## src/rtl/lzc_reg_pkg.sv

```systemverilog
// Shared fixed-point constants and sizing helpers for the reciprocal datapath.
// Latency: n/a (package only).
// Backpressure: n/a.
package lzc_reg_pkg;

  // Host fixed-point format: SQ12.12 magnitude
  localparam int M      = 12;
  localparam int N      = 12;
  localparam int WORD_W = M + N;

  // Ceiling log2, usable in constant expressions for sizing counts
  function automatic int clog2(input int value);
    int r;
    r = 0;
    for (int x = value - 1; x > 0; x = x >> 1) begin
      r++;
    end
    return r;
  endfunction

  // Width of a leading-zero count for the default word (must hold 0..WORD_W)
  localparam int COUNT_W = clog2(WORD_W + 1);

  typedef logic [COUNT_W-1:0] count_t;

endpackage

```

## src/rtl/lzc_tree.sv

```systemverilog
// Combinational leading-zero count built as a balanced recursive half-split tree.
// Latency: 0 cycles (pure combinational), depth grows with log2(WIDTH).
// Backpressure: none.
module lzc_tree
  import lzc_reg_pkg::*;
#(
  parameter  int WIDTH = WORD_W,
  localparam int CW    = clog2(WIDTH + 1)
) (
  input  logic [WIDTH-1:0] i_data,
  output logic [CW-1:0]    o_count,
  output logic             o_all_zero
);

  generate
    if (WIDTH == 1) begin : g_leaf
      // A single bit: one leading zero exactly when it is clear
      assign o_count    = ~i_data;
      assign o_all_zero = ~i_data[0];
    end else begin : g_split
      localparam int W_HI  = WIDTH / 2;
      localparam int W_LO  = WIDTH - W_HI;
      localparam int CW_HI = clog2(W_HI + 1);
      localparam int CW_LO = clog2(W_LO + 1);

      logic [CW_HI-1:0] w_hi_cnt;
      logic [CW_LO-1:0] w_lo_cnt;
      logic             w_hi_zero;
      logic             w_lo_zero;

      lzc_tree #(.WIDTH(W_HI)) u_hi (
        .i_data     (i_data[WIDTH-1 -: W_HI]),
        .o_count    (w_hi_cnt),
        .o_all_zero (w_hi_zero)
      );

      lzc_tree #(.WIDTH(W_LO)) u_lo (
        .i_data     (i_data[W_LO-1:0]),
        .o_count    (w_lo_cnt),
        .o_all_zero (w_lo_zero)
      );

      // Upper half empty: every upper bit is a leading zero, continue into lower half.
      // When both halves are empty this yields W_HI + W_LO = WIDTH.
      assign o_all_zero = w_hi_zero & w_lo_zero;
      assign o_count    = w_hi_zero ? (CW'(W_HI) + CW'(w_lo_cnt)) : CW'(w_hi_cnt);
    end
  endgenerate

endmodule

```

## src/rtl/lzc_reg.sv

```systemverilog
// Registered leading-zero counter; feeds shift = M - count to the reciprocal normaliser.
// Latency: 1 cycle, o_valid travels with o_lzc/o_zero; results hold while i_valid is low.
// Backpressure: none, one word accepted every cycle.
module lzc_reg
  import lzc_reg_pkg::*;
#(
  parameter  int WIDTH = WORD_W,
  localparam int CW    = clog2(WIDTH + 1)
) (
  input  logic             i_clk,
  input  logic             i_reset_n,
  input  logic             i_valid,
  input  logic [WIDTH-1:0] i_data,
  output logic             o_valid,
  output logic [CW-1:0]    o_lzc,
  output logic             o_zero
);

  logic [CW-1:0] w_count;
  logic          w_all_zero;
  logic          r_valid;
  logic [CW-1:0] r_lzc;
  logic          r_zero;

  lzc_tree #(.WIDTH(WIDTH)) u_tree (
    .i_data     (i_data),
    .o_count    (w_count),
    .o_all_zero (w_all_zero)
  );

  // Valid follows input every edge; count/zero load only on a valid word and hold otherwise
  always_ff @(posedge i_clk or negedge i_reset_n) begin
    if (!i_reset_n) begin
      r_valid <= 1'b0;
      r_lzc   <= '0;
      r_zero  <= 1'b0;
    end else begin
      r_valid <= i_valid;
      if (i_valid) begin
        r_lzc  <= w_count;
        r_zero <= w_all_zero;
      end
    end
  end

  assign o_valid = r_valid;
  assign o_lzc   = r_lzc;
  assign o_zero  = r_zero;

endmodule

```

## config.mk

```make
export PLATFORM = ihp-sg13g2
export DESIGN_NAME = lzc_reg
export DESIGN_NICKNAME = d
export VERILOG_FILES = /design/src/rtl/lzc_reg_pkg.sv /design/src/rtl/lzc_tree.sv /design/src/rtl/lzc_reg.sv
export SDC_FILE = /design/constraint.sdc
export NUM_CORES = 1
export LEC_CHECK = 0
export BUFFER_PORTS_ARGS = -buffer_cell sg13g2_buf_2
export CAP_MARGIN = 25
export CORE_AREA = 20 20 83 86
export DETAILED_ROUTE_END_ITERATION = 6
export DIE_AREA = 0 0 103 106
export PLACE_DENSITY_LB_ADDON = 0.25
export SLEW_MARGIN = 10
export SYNTH_ARGS = -nofsm -noshare
export SYNTH_HDL_FRONTEND = slang
export SYNTH_SLANG_ARGS = --single-unit
```

## constraint.sdc

```tcl
create_clock -name i_clk -period 1.1 [get_ports i_clk]
set_clock_uncertainty 0.05 [all_clocks]
set_input_delay 0.11 -clock i_clk [delete_from_list [all_inputs] [get_ports i_clk]]
set_output_delay 0.11 -clock i_clk [all_outputs]
set_load 0.03 [all_outputs]
```

After elaboration in Yosys (flattened, before gate mapping):

Cells that the tools add are included.

* bits of input ports: 27
* register bits: 7
* word-level logic and storage cells: 96

* add/subtract/negate cells: 23
* bitwise gates (word level): 47
* multiplexer cells: 23

Operators by type and width (count)
* $mux 2: 16
* $not 1->1: 24
* $and 1x1->1: 23
* $add 1x1->2 const A: 8
* $add 1x2->2 const A: 8
* $add 2x2->3 const A: 4
* $mux 3: 4
* $add 3x3->4 const A: 2
* $mux 4: 2
* $add 4x4->5 const A: 1
* $mux 5: 1

Logic depth before layout (Yosys ltp):

Gate-level depths: netlist of run 1.

* depth in word-level cells: 11
* depth in mapped cells: 5

Modules after synthesis:

Synthesis of run 1 repeated with hierarchy kept, for this count alone.

* cell total of the unflattened synthesis: 187
* area, all modules: 2239.0 um^2

By module, submodules not included
* lzc_reg: area each 475.4 um^2, times used 1, sequential area each 342.9 um^2, cells an instance 14
* lzc_tree at u_tree.g_split.u_hi.g_split.u_hi.g_split.u_hi ...: area each 56.2 um^2, times used 8, sequential area each 0.0 um^2, cells an instance 5
* lzc_tree at u_tree.g_split.u_hi.g_split.u_hi.g_split.u_hi.g_split.u_hi ...: area each 14.5 um^2, times used 24, sequential area each 0.0 um^2, cells an instance 2
* lzc_tree at u_tree.g_split.u_hi.g_split.u_hi.g_split.u_hi.g_split.u_lo ...: area each 41.7 um^2, times used 8, sequential area each 0.0 um^2, cells an instance 4
* lzc_tree at u_tree.g_split.u_hi.g_split.u_hi ...: area each 79.8 um^2, times used 4, sequential area each 0.0 um^2, cells an instance 7
* lzc_tree at u_tree.g_split.u_hi ...: area each 98.0 um^2, times used 2, sequential area each 0.0 um^2, cells an instance 8
* lzc_tree at u_tree: area each 116.1 um^2, times used 1, sequential area each 0.0 um^2, cells an instance 9

Least setup slack after synthesis of run 1:

No wires, ideal clock.

* path type: input port to flip-flop
* start: in i_data[21]
* end: reg r_zero (netlist: o_zero)
* setup time: 0.117 ns
* data required time: 0.933 ns
* buffers on the path: 0
* data arrival time: 0.818 ns
* cell stages on the path: 5
* slack: 0.115 ns
* path through: or4_1 nor4_2 nand3_1 nor3_1 a21o_1

* word-level cells in the longest chain between the ends: 6

RTL lines
* start: declaration: RTL line lzc_reg.sv:13 `input logic [WIDTH-1:0] i_data,`
* $not 1->1: RTL line lzc_tree.sv:19 `assign o_all_zero = ~i_data[0];`
* $and 1x1->1 (5 in a row): RTL line lzc_tree.sv:45 `assign o_all_zero = w_hi_zero & w_lo_zero;`
* end signal: assignment: RTL line lzc_reg.sv:41 `r_zero <= w_all_zero;`
* end: declaration: RTL line lzc_reg.sv:23 `logic r_zero;`

Every way passes these cells.
A chain may end at the register's enable or synchronous reset.

Worst setup path in the final report of run 1:

Ends and elaborated chain as after synthesis.

==> results of run 1 <==
-- flip-flops by register name, indices dropped and copies added, names as in the netlist --
signal   cells
o_lzc        5
o_valid      1
o_zero       1
-- cell type report --
cell class / count / share of cell area [%]
multi-input combinational: 59 / 43.7
inverter: 9 / 3.66
clock inverter: 1 / 0.407
sequential: 7 / 25.6
timing repair buffer: 37 / 24.6
clock buffer: 3 / 2.04
-- layout by cell type, fill, tap and decap left out, drive strengths merged --
cell type / count
nand4: 1
nor3: 6
or4: 1
dfrbpq: 7
nor2b: 2
buf: 40
o21ai: 11
or2: 5
nor2: 10
a221oi: 2
or3: 1
nand3: 5
a21o: 2
nand2: 3
nor4: 6
inv: 10
a21oi: 4
-- power by group --
part	switching (mW)	internal, mW	total (mW)
registers	0.00303	0.352	0.355
logic	0.0596	0.0472	0.107
clock network	0.0610	0.0566	0.118
-- worst max-delay path, cell delays in order --
cell and delay [ns]:
buf_2 0.07, or4_1 0.23, nor4_2 0.14, nand3_1 0.16, nor3_1 0.11, a21o_1 0.09
-- through the flow --
stage / power, mW / hold slack (ns) / area, um2 / instances / utilization [%]
after floorplan: 0.404 / 0.0922 / 983 / 76 / -
after global placement: 0.465 / 0.199 / 1300 / 112 / 34.6
after detailed placement: 0.467 / 0.198 / 1300 / 112 / 34.6
after CTS: 0.582 / 0.0360 / 1340 / 116 / 35.4
after global routing: 0.604 / 0.0272 / 1340 / 116 / 35.4
final: 0.580 / 0.0339 / 1340 / 116 / 35.4
-- kinds of logic after synthesis --
logic type | after synthesis
AOI/OAI and AO/OA | 19
buffers and inverters | 10
DFF | 7
and+or+nand+nor | 40
-- synth_stat cells --
library cell / n / area share, %
a21o_1: 2 / 2.6
a21oi_1: 4 / 3.7
a221oi_1: 2 / 3.0
buf_1: 1 / 0.74
dfrbpq_1: 7 / 35
inv_1: 9 / 5.0
nand2_1: 3 / 2.2
nand3_1: 5 / 4.6
nand4_1: 1 / 1.1
nor2_1: 10 / 7.4
nor2b_1: 2 / 1.8
nor3_1: 6 / 5.5
nor4_1: 3 / 3.3
nor4_2: 3 / 6.6
o21ai_1: 11 / 10
or2_1: 5 / 4.6
or3_1: 1 / 1.3
or4_1: 1 / 1.5
-- path summary, 6_finish.rpt --
kind	slack, ns	startpoint	end	depth (start not counted)
max	0.18	i_data[21]	o_zero	6
min in group asynchronous	0.15	i_reset_n	o_valid	1
max reg2reg	0.46	o_lzc[0]	o_lzc[0]	3
max in group asynchronous	0.83	i_reset_n	o_lzc[2]	1
min reg2reg	0.24	o_lzc[4]	o_lzc[4]	2
min	0.03	i_valid	o_valid	1
-- per-layer routing --
metal / GRT usage (%) / part of all wire (%) / vias to the layer above
Metal5: 0 / 0 / -
Metal1: - / - / 355
Metal4: 0 / 0.57 / 0
Metal3: 5.37 / 47 / 8
Metal2: 8.60 / 53 / 284
==> metrics.md, run 1 <==
| Metric | Value |
|---|---|
| Total negative slack | `0 ns` |
| Total grt overflow | `0` |
| Worst path arrival time | `0.91 ns` |
| Placement Setup Slack | `0.0265 ns` |
| Number of global-route vias before repair | `666` |
| Compound-Gate Fraction of Synth Area | `19.4%` |
| Initial Util | `a little over a quarter` |
| Cells after Synth | `76` |
| Outcome | `complete, no violations` |
| Mux cell area share after synthesis | `0%` |
| Area of the core | `3770 um2` |
| Ant diodes | `0` |
| Share of cells above drive strength 1 | `33.6%` |
| Root Buffer | `buf_2` |
| Die area | `10900 um2` |
| Simple-Gate Fraction of Synth Area | `40.0%` |
| Final Hold Fails | `0` |
| Post-Syn Area | `983 um2` |
| H-tree depth | `1` |
| Peak supply drop | `520 uV` |
| Required time worst endpoint | `1.09 ns` |
| Seq cells post-synth | `7` |
| Startpoint types | `input port` |
| Gpl congestion | `roughly 0.56` |
| DP Wirelength | `2.28 mm` |
| Synth Warn # | `1` |
| Rows | `16` |
| Die width | `103 um` |
| Final setup vio count | `0` |
| Largest net degree at the start of global routing | `8` |
| Worst Setup Slack, final | `0.177 ns` |
| Max_slew headroom | `91.9%` |
| Clk buf depth | `2` |
| Routed length on Metal3 | `1.22 mm` |
| Worst skew pair latency | `0.15 ns` |
| Cell variety after synth | `18` |
| Largest family of logic cells by synthesized area | `simple AND/OR/NAND/NOR gates` |
| Via Count | `647` |
| F_max | `1.08 GHz` |
| Metal4 wire length | `15 um` |
| Area growth syn-to-layout | `36.0%` |
| Worst min-delay path class | `input port to flop` |
| Clock transition at path regs | `~0.050 ns` |
| Cts hold-fix bufs | `0` |
| Worst setup EP type | `flop` |
| Routed length per instance | `22.5 um` |
| Gr usage total | `~3.4%` |
| CTS tree | `built` |
| Sequential-to-total area share from yosys stat | `34.9%` |
| Worst Path Max Fanout | `3` |
| First-pass GRT wire length | `3.97 mm` |
| Initial antenna violation count | `0` |
| Final WL | `2.62 mm` |
| Max-slew violation count | `0` |
| Max-fanout violation count | `0` |
| Actual slew at the worst max-slew pin | `0.203 ns` |
| DRC violations left | `0` |
| Max_cap viols | `0` |
| # clock sinks | `7` |
| Storage cell area | `343 um2` |
| DRT Metal2 WL | `1.38 mm` |
| Syn nets | `103` |
| Post-CTS resize count | `0` |
| Pleak | `155 nW` |
| Postcts setup bufs | `0` |
| Drt first pass iters | `4` |
| Post-synthesis xor/xnor area fraction | `0%` |
| RSZ-0062 raised after global routing | `no` |
| Cell Pwr Density | `434 nW/um2` |
| Post-route ant nets | `0` |
| IO Port Bufs | `33` |
| Fillers | `262` |
| Avg Inst Size Synth | `between 10 and 15 um2` |
| Multi-input logic area | `584 um2` |
| Num CTS Buffers | `3` |
| Fin nets | `144` |
| Chip Height | `106 um` |
| Min Clock Period, post-route | `0.923 ns` |
| Period utilization | `around 84%` |
| Ports | `34` |
| Vias per inst | `5.58` |
| Initial drt markers | `28` |
| Crit Path Class | `input port to flop` |
| Tapcell count | `0` |
Note: power is estimated with default switching activity, not from simulation.
==> inputs of run 2 (changes only) <==
--- a/config.mk
+++ b/config.mk
@@ -5,6 +5,7 @@
 export SDC_FILE = /design/constraint.sdc
 export NUM_CORES = 1
 export LEC_CHECK = 0
+export ABC_AREA = 1
 export BUFFER_PORTS_ARGS = -buffer_cell sg13g2_buf_2
 export CAP_MARGIN = 25
 export CORE_AREA = 20 20 83 86
==> constraint.sdc (replaced) <==
create_clock -name i_clk -period 0.95 [get_ports i_clk]
set_clock_uncertainty 0.05 [all_clocks]
set_input_delay 0.095 -clock i_clk [delete_from_list [all_inputs] [get_ports i_clk]]
set_output_delay 0.095 -clock i_clk [all_outputs]
set_load 0.03 [all_outputs]
==> run 2 against run 1 <==
Effect of this change: clock power grew 11%; critical path type unchanged; power grew 19%; synthesized area up 4.6%; register-to-register slack better by 0.02 ns; critical path depth did not move; global-route usage decreased by 0.13 points; largest cell class unchanged; flip-flop and latch count stayed put; combinational power up 31%; cell count increased by 22%; utilization rose by 3.2 points; design area is 9.1% higher.
==> metrics.md, run 2 <==
| Metric | Value |
|---|---|
| Seq cells post-synth | `7 (unchanged)` |
| Cell Pwr Density | `472 nW/um2 (was 434 nW/um2)` |
| Drt first pass iters | `4 (unchanged)` |
| Top-area cell type share of the netlist area | `33.3% (was 34.9%)` |
| Cell variety after synth | `16 (was 18)` |
| Post-route ant nets | `0 (unchanged)` |
| Final Hold Fails | `0 (unchanged)` |
| Area of the core | `3770 um2 (unchanged)` |
| # clock sinks | `7 (unchanged)` |
| Period utilization | `90.2%` |
| Fillers | `264 (was 262)` |
| Most common cell in the synthesized netlist | `inv_1 (was o21ai_1)` |
| Final setup vio count | `0 (unchanged)` |
| IO Port Bufs | `33 (unchanged)` |
| Commonest cells in the netlist | `inv_1, nand2_1, nor2_1 (was o21ai_1, nor2_1, inv_1)` |
| Placement Setup Slack | `-0.0385 ns (was 0.0265 ns)` |
| DRC violations left | `0 (unchanged)` |
| Final WL | `2.48 mm (was 2.62 mm)` |
| Routed length per instance | `17.5 um (was 22.5 um)` |
| Worst path arrival time | `0.84 ns (was 0.91 ns)` |
| Largest net degree at the start of global routing | `8 (unchanged)` |
| Max_cap viols | `0 (unchanged)` |
| Area contributors post-synth | `dfrbpq_1, nand2_1, inv_1 (was dfrbpq_1, o21ai_1, nor2_1)` |
| Vias per inst | `4.51 (was 5.58)` |
| Via Count | `640 (was 647)` |
| Worst setup EP type | `flop (unchanged)` |
| Worst min-delay path class | `input port to async pin (was input port to flop)` |
| Cells after Synth | `94 (was 76)` |
| Num CTS Buffers | `3 (unchanged)` |
| Clk buf depth | `2 (unchanged)` |
| Share of cells above drive strength 1 | `30.3% (was 33.6%)` |
| Post-Syn Area | `1030 um2 (was 983 um2)` |
| Power share of the sequential group | `60.7% (was 61.3%)` |
| Worst Setup Slack, final | `0.0936 ns (was 0.177 ns)` |
| Post-Layout Cell Count | `142 (was 116)` |
| Gpl congestion | `0.529 (was 0.564)` |
| Die area | `10900 um2 (unchanged)` |
| Top FF cell, synth | `dfrbpq_1 (unchanged)` |
| Multi-input logic area | `582 um2 (was 584 um2)` |
| Area growth syn-to-layout | `41.8% (was 36.0%)` |
| Initial drt markers | `19 (was 28)` |
| Initial antenna violation count | `0 (unchanged)` |
| Fin nets | `170 (was 144)` |
| Final instance area | `1460 um2 (was 1340 um2)` |
| Number of global-route vias before repair | `694 (was 666)` |
| Worst Hold Slack | `0.131 ns (was 0.0339 ns)` |
| Cells after DPL | `137 (was 112)` |
| Postcts setup bufs | `0 (unchanged)` |
| Required time worst endpoint | `0.94 ns (was 1.09 ns)` |
| Rows | `16 (unchanged)` |
| Max-slew violation count | `0 (unchanged)` |
| Power share of the combinational group | `20.3% (was 18.4%)` |
| H-tree depth | `1 (unchanged)` |
| Avg Inst Size Synth | `10.9 um2 (was 12.9 um2)` |
| Clk pwr share | `19.1% (was 20.3%)` |
| Worst Path Max Fanout | `7 (was 3)` |
| Worst skew pair latency | `0.14 ns (was 0.15 ns)` |
| Sequential-to-total area share from yosys stat | `33.3% (was 34.9%)` |
| Actual slew at the worst max-slew pin | `0.116 ns (was 0.203 ns)` |
| Int Pwr | `0.544 mW (was 0.456 mW)` |
| Min Clock Period, post-route | `around 0.86 ns` |
| Commonest non-fill, non-tap cell in the layout | `buf_2 (unchanged)` |
| Chip Height | `106 um (unchanged)` |
| Clock transition at path regs | `0.05 ns (about the same)` |
| Max_slew headroom | `95.4% (was 91.9%)` |
| Tapcell count | `0 (unchanged)` |
| Total grt overflow | `0 (unchanged)` |
| Area leader, netlist | `dfrbpq_1 (unchanged)` |
| CTS tree | `built (unchanged)` |
| Pleak | `147 nW (was 155 nW)` |
| Root Buffer | `buf_2 (unchanged)` |
| Outcome | `complete, no violations (unchanged)` |
| Max reg flops | `5 (unchanged)` |
| Peak supply drop | `845 uV (was 520 uV)` |
| Gr usage total | `3.24% (was 3.37%)` |
| Startpoint types | `input port (unchanged)` |
| First-pass GRT wire length | `3.91 mm (was 3.97 mm)` |
| Net Sw Frac | `20.8% (was 21.3%)` |
| Ant diodes | `0 (unchanged)` |
| Most frequent cells in the layout | `buf_2, inv_1, nand2_1 (was buf_2, o21ai_1, nor2_1, inv_1, dfrbpq_1)` |
| Synth Warn # | `1 (unchanged)` |
| DP Wirelength | `2.17 mm (was 2.28 mm)` |
| Die width | `103 um (unchanged)` |
| Max-fanout violation count | `0 (unchanged)` |
| Crit Path Class | `input port to flop (unchanged)` |
| Initial Util | `27.3% (was 26.1%)` |
| Storage cell area | `343 um2 (unchanged)` |
| Syn nets | `121 (was 103)` |
| RSZ-0062 raised after global routing | `no (unchanged)` |
| Post-DP Area | `1400 um2 (was 1300 um2)` |
| F_max | `1.17 GHz` |
| Ports | `34 (unchanged)` |
| Switching pwr | `0.143 mW (was 0.124 mW)` |
run 2: stage by stage:
step                setup TNS (ns)  total power [mW]  util (%)
floorplan                        0             0.486         -
global placement           -0.0138             0.557      37.1
detailed placement         -0.0744             0.559      37.1
CTS                              0             0.694      38.4
global route                     0             0.720      38.7
finish                           0             0.688      38.7
run 2: area by class of cell:
| cell class | instances | share of cell area [%] |
|---|---|---|
| Multi-Input combinational cell | 67 | 39.9 |
| Clock inverter | 1 | 0.373 |
| Inverter | 19 | 7.09 |
| Sequential cell | 7 | 23.5 |
| Clock buffer | 3 | 1.87 |
| Timing Repair Buffer | 45 | 27.2 |
run 2: worst paths after layout:
kind / start / endpoint / slack (ns) / cells past startpoint
max in group asynchronous: i_reset_n / o_lzc[3] / 0.69 / 1
min in group i_clk: i_data[23] / o_lzc[1] / 0.13 / 4
hold reg to reg: o_zero / o_zero / 0.25 / 2
hold / removal: i_reset_n / o_valid / 0.13 / 1
setup reg to reg: o_lzc[0] / o_lzc[0] / 0.48 / 2
setup / recovery: i_valid / o_lzc[3] / 0.09 / 6
run 2: cells by family after synthesis:
family	after synthesis	share of synthesized area [%]
AO/OA/AOI/OAI	16	14.1
flip-flops	7	33.3
AND/OR/NAND/NOR	51	41.8
buffers and inverters	20	10.8
run 2: routing by layer:
layer / up-vias / routed length [um] / track usage (%)
Metal1: 392 / - / -
Metal2: 246 / 1360 / 8.18
Metal3: 2 / 1110 / 5.20
Metal4: 0 / 6 / 0
Metal5: - / 0 / 0
run 2: what timing repair did:
item	in CTS	in global routing
hold buffers	1	0
gates resized for setup	0	2
hold endpoints to repair	1	0
endpoints found under the setup margin	0	1
run 2: power groups by stage:
stage / logic [mW] / clock network [mW] / registers [mW]
global placement: 0.135 / 0 / 0.422
detailed placement: 0.137 / 0 / 0.422
global route: 0.155 / 0.147 / 0.418
floorplan: 0.0476 / 0 / 0.438
finish: 0.140 / 0.131 / 0.417
CTS: 0.140 / 0.136 / 0.417
run 2: worst max-delay path, stage by stage:
cell	delay, ns
dlygate4sd3_1	0.34
buf_2	0.09
buf_2	0.11
nand3_1	0.09
nor2_1	0.08
nor2_1	0.04
==> inputs of run 3 (changes only) <==
--- a/config.mk
+++ b/config.mk
@@ -5,13 +5,14 @@
 export SDC_FILE = /design/constraint.sdc
 export NUM_CORES = 1
 export LEC_CHECK = 0
-export ABC_AREA = 1
+export ABC_CLOCK_PERIOD_IN_PS = 950
 export BUFFER_PORTS_ARGS = -buffer_cell sg13g2_buf_2
 export CAP_MARGIN = 25
 export CORE_AREA = 20 20 83 86
 export DETAILED_ROUTE_END_ITERATION = 6
 export DIE_AREA = 0 0 103 106
 export PLACE_DENSITY_LB_ADDON = 0.25
+export REMOVE_ABC_BUFFERS = 1
 export SLEW_MARGIN = 10
 export SYNTH_ARGS = -nofsm -noshare
 export SYNTH_HDL_FRONTEND = slang
==> run 3 against run 2 <==
Effect of this change: design area increased by 0.12%; flip-flop and latch count unchanged; global-route usage increased by 0.44 points; critical path depth increased by 1; setup slack got worse by 0.018 ns; critical path type unchanged; largest cell class unchanged; die area unchanged; sequential share of layout area about the same; maximum frequency decreased by 2.0%; routed wire length increased by 11%.
==> metrics.md, run 3 (synthesis gave the netlist of run 1 again) <==
| Metric | Value |
|---|---|
| Worst skew pair latency | `0.15 ns (was 0.14 ns)` |
| Drt first pass iters | `4 (unchanged)` |
| Net Sw Frac | `21.1% (was 20.8%)` |
| Final Hold Fails | `0 (unchanged)` |
| Peak supply drop | `855 uV (was 845 uV)` |
| IO Port Bufs | `33 (unchanged)` |
| Total negative slack | `0 ns (unchanged)` |
| Multi-input logic area | `591 um2 (was 582 um2)` |
| Final WL | `2.75 mm (was 2.48 mm)` |
| Post-route ant nets | `0 (unchanged)` |
| Total power | `0.680 mW (was 0.688 mW)` |
| Routed length per instance | `20.8 um (was 17.5 um)` |
| Most frequent cells in the layout | `buf_2, buf_1, o21ai_1 (was buf_2, inv_1, nand2_1)` |
| Max-slew violation count | `0 (unchanged)` |
| Max_cap viols | `0 (unchanged)` |
| Initial Util | `26.1% (was 27.3%)` |
| Crit Path Class | `input port to flop (unchanged)` |
| H-tree depth | `1 (unchanged)` |
| Pleak | `144 nW (was 147 nW)` |
| Actual slew at the worst max-slew pin | `0.196 ns (was 0.116 ns)` |
| CTS tree | `built (unchanged)` |
| Ports | `34 (unchanged)` |
| Post-DP Area | `1420 um2 (was 1400 um2)` |
| Max stage delay on crit path | `0.22 ns (was 0.34 ns)` |
| Root Buffer | `buf_2 (unchanged)` |
| Max reg flops | `5 (unchanged)` |
| Crit-path leading delay family | `simple AND/OR/NAND/NOR gates (was buffers and inverters)` |
| Final setup vio count | `0 (unchanged)` |
| Largest net degree at the start of global routing | `9 (was 8)` |
| Die area | `10900 um2 (unchanged)` |
| Total grt overflow | `0 (unchanged)` |
| Gpl congestion | `0.551 (was 0.529)` |
| Area growth syn-to-layout | `48.5% (was 41.8%)` |
| Chip Height | `106 um (unchanged)` |
| First-pass GRT wire length | `4.33 mm (was 3.91 mm)` |
| Via Count | `682 (was 640)` |
| Worst-path cell chain | `buf_2 > or4_1 > buf_1 > or3_1 > nor3_2 > o21ai_1 > o21ai_1 (was dlygate4sd3_1 > buf_2 > buf_2 > nand3_1 > nor2_1 > nor2_1)` |
| Clk pwr share | `19.5% (was 19.1%)` |
| Gr usage total | `3.68% (was 3.24%)` |
| Clk buf depth | `2 (unchanged)` |
| Storage cell area | `343 um2 (unchanged)` |
| Die width | `103 um (unchanged)` |
| Vias per inst | `5.17 (was 4.51)` |
| Final instance area | `1460 um2 (about the same)` |
| Outcome | `complete, no violations (unchanged)` |
| Initial antenna violation count | `0 (unchanged)` |
| Most used cell along the critical path | `o21ai_1` |
| Startpoint types | `input port (unchanged)` |
| Worst Setup SP | `i_data[21] (was i_valid)` |
| Num CTS Buffers | `3 (unchanged)` |
| RSZ-0062 raised after global routing | `yes (was no)` |
| Share of cells above drive strength 1 | `30.3% (about the same)` |
| Worst Hold Slack | `0.0270 ns (was 0.131 ns)` |
| Worst Path Max Fanout | `2 (was 7)` |
| Cell Pwr Density | `465 nW/um2 (was 472 nW/um2)` |
| Clock transition at path regs | `0.05 ns (about the same)` |
| Tapcell count | `0 (unchanged)` |
| Power share of the sequential group | `60.6% (was 60.7%)` |
| Int Pwr | `0.536 mW (was 0.544 mW)` |
| Slowest stage cell, crit path | `or4_1 (was dlygate4sd3_1)` |
| Number of global-route vias before repair | `756 (was 694)` |
| Max-fanout violation count | `0 (unchanged)` |
| Period utilization | `92.0% (was 90.2%)` |
| Max_slew headroom | `92.2% (was 95.4%)` |
| Reg2reg start | `o_lzc[0] (unchanged)` |
| Power share of the combinational group | `19.9% (was 20.3%)` |
| Fin nets | `160 (was 170)` |
| Min Clock Period, post-route | `0.874 ns (was 0.856 ns)` |
| CP bufs+invs | `2 (was 3)` |
| Rows | `16 (unchanged)` |
| F_max | `1.14 GHz (was 1.17 GHz)` |
| DP Wirelength | `2.47 mm (was 2.17 mm)` |
| Worst setup EP type | `flop (unchanged)` |
| Ant diodes | `0 (unchanged)` |
| Worst min-delay path class | `input port to flop (was input port to async pin)` |
| Required time worst endpoint | `0.93 ns (was 0.94 ns)` |
| Hold Startpoint | `i_valid` |
| DRC violations left | `0 (unchanged)` |
| Initial drt markers | `27 (was 19)` |
| Fillers | `280 (was 264)` |
| Switching pwr | `0.143 mW (about the same)` |
| # clock sinks | `7 (unchanged)` |
| Worst path arrival time | `0.85 ns (was 0.84 ns)` |
| Area of the core | `3770 um2 (unchanged)` |
| Commonest non-fill, non-tap cell in the layout | `buf_2 (unchanged)` |
run 3: changes by cell type in the layout (fill, tap and decap cells not counted), moves of 3 or more:
cell | previous run | this run
nand2_1 | 17 | 3
nor4_1 | 0 | 3
a21oi_1 | 7 | 4
nand2b_1 | 3 | 0
nor4_2 | 0 | 3
nor2_2 | 3 | 0
nor2_1 | 14 | 10
inv_1 | 20 | 10
buf_1 | 10 | 20
or2_1 | 0 | 5
nor3_1 | 1 | 5
run 3: layout make-up:
| class | instances | area share [%] |
|---|---|---|
| Clock buffer | 3 | 1.86 |
| Inverter | 9 | 3.35 |
| Timing Repair Buffer | 53 | 30.4 |
| Clock inverter | 1 | 0.373 |
| Multi-Input combinational cell | 59 | 40.5 |
| Sequential cell | 7 | 23.5 |
run 3: final timing paths:
check | cells after the start | to | slack (ns)
max in group asynchronous | 1 | o_lzc[4] | 0.70
setup / recovery | 7 | o_lzc[0] | 0.08
hold / removal | 1 | o_valid | 0.03
setup reg to reg | 3 | o_lzc[0] | 0.35
min in group asynchronous | 1 | o_lzc[3] | 0.13
hold reg to reg | 2 | o_lzc[4] | 0.24
run 3: through the flow:
step	instances	util, %	worst slack (ns)
2_1_floorplan	75	-	-0.0201
3_3_place_gp	128	37.6	-0.116
3_5_place_dp	128	37.6	-0.121
4_1_cts	132	38.5	0.0417
5_1_grt	132	38.7	-0.00237
6_report	132	38.7	0.0760
run 3: power by group through the flow:
stage | Combinational, mW | Clock (mW) | Sequential (mW)
global route | 0.150 | 0.154 | 0.412
finish | 0.135 | 0.133 | 0.412
global placement | 0.132 | 0 | 0.417
floorplan | 0.0368 | 0 | 0.428
detailed placement | 0.135 | 0 | 0.417
CTS | 0.136 | 0.135 | 0.412
run 3: timing repair:
action | 4_1_cts | 5_1_grt
hold buffers | 0 | 0
endpoints found under the setup margin | 0 | 4
gates resized for setup | 0 | 1
setup buffers | 0 | 0
run 3: layer usage:
metal   wire, um  vias up  global-route usage [%]  part of all wire, %
Metal5         0        -                       0                    0
Metal4        28        0                       0                  1.0
Metal3      1280       11                    6.06                   47
Metal2      1440      284                    9.10                   52
Metal1         -      387                       -                    -
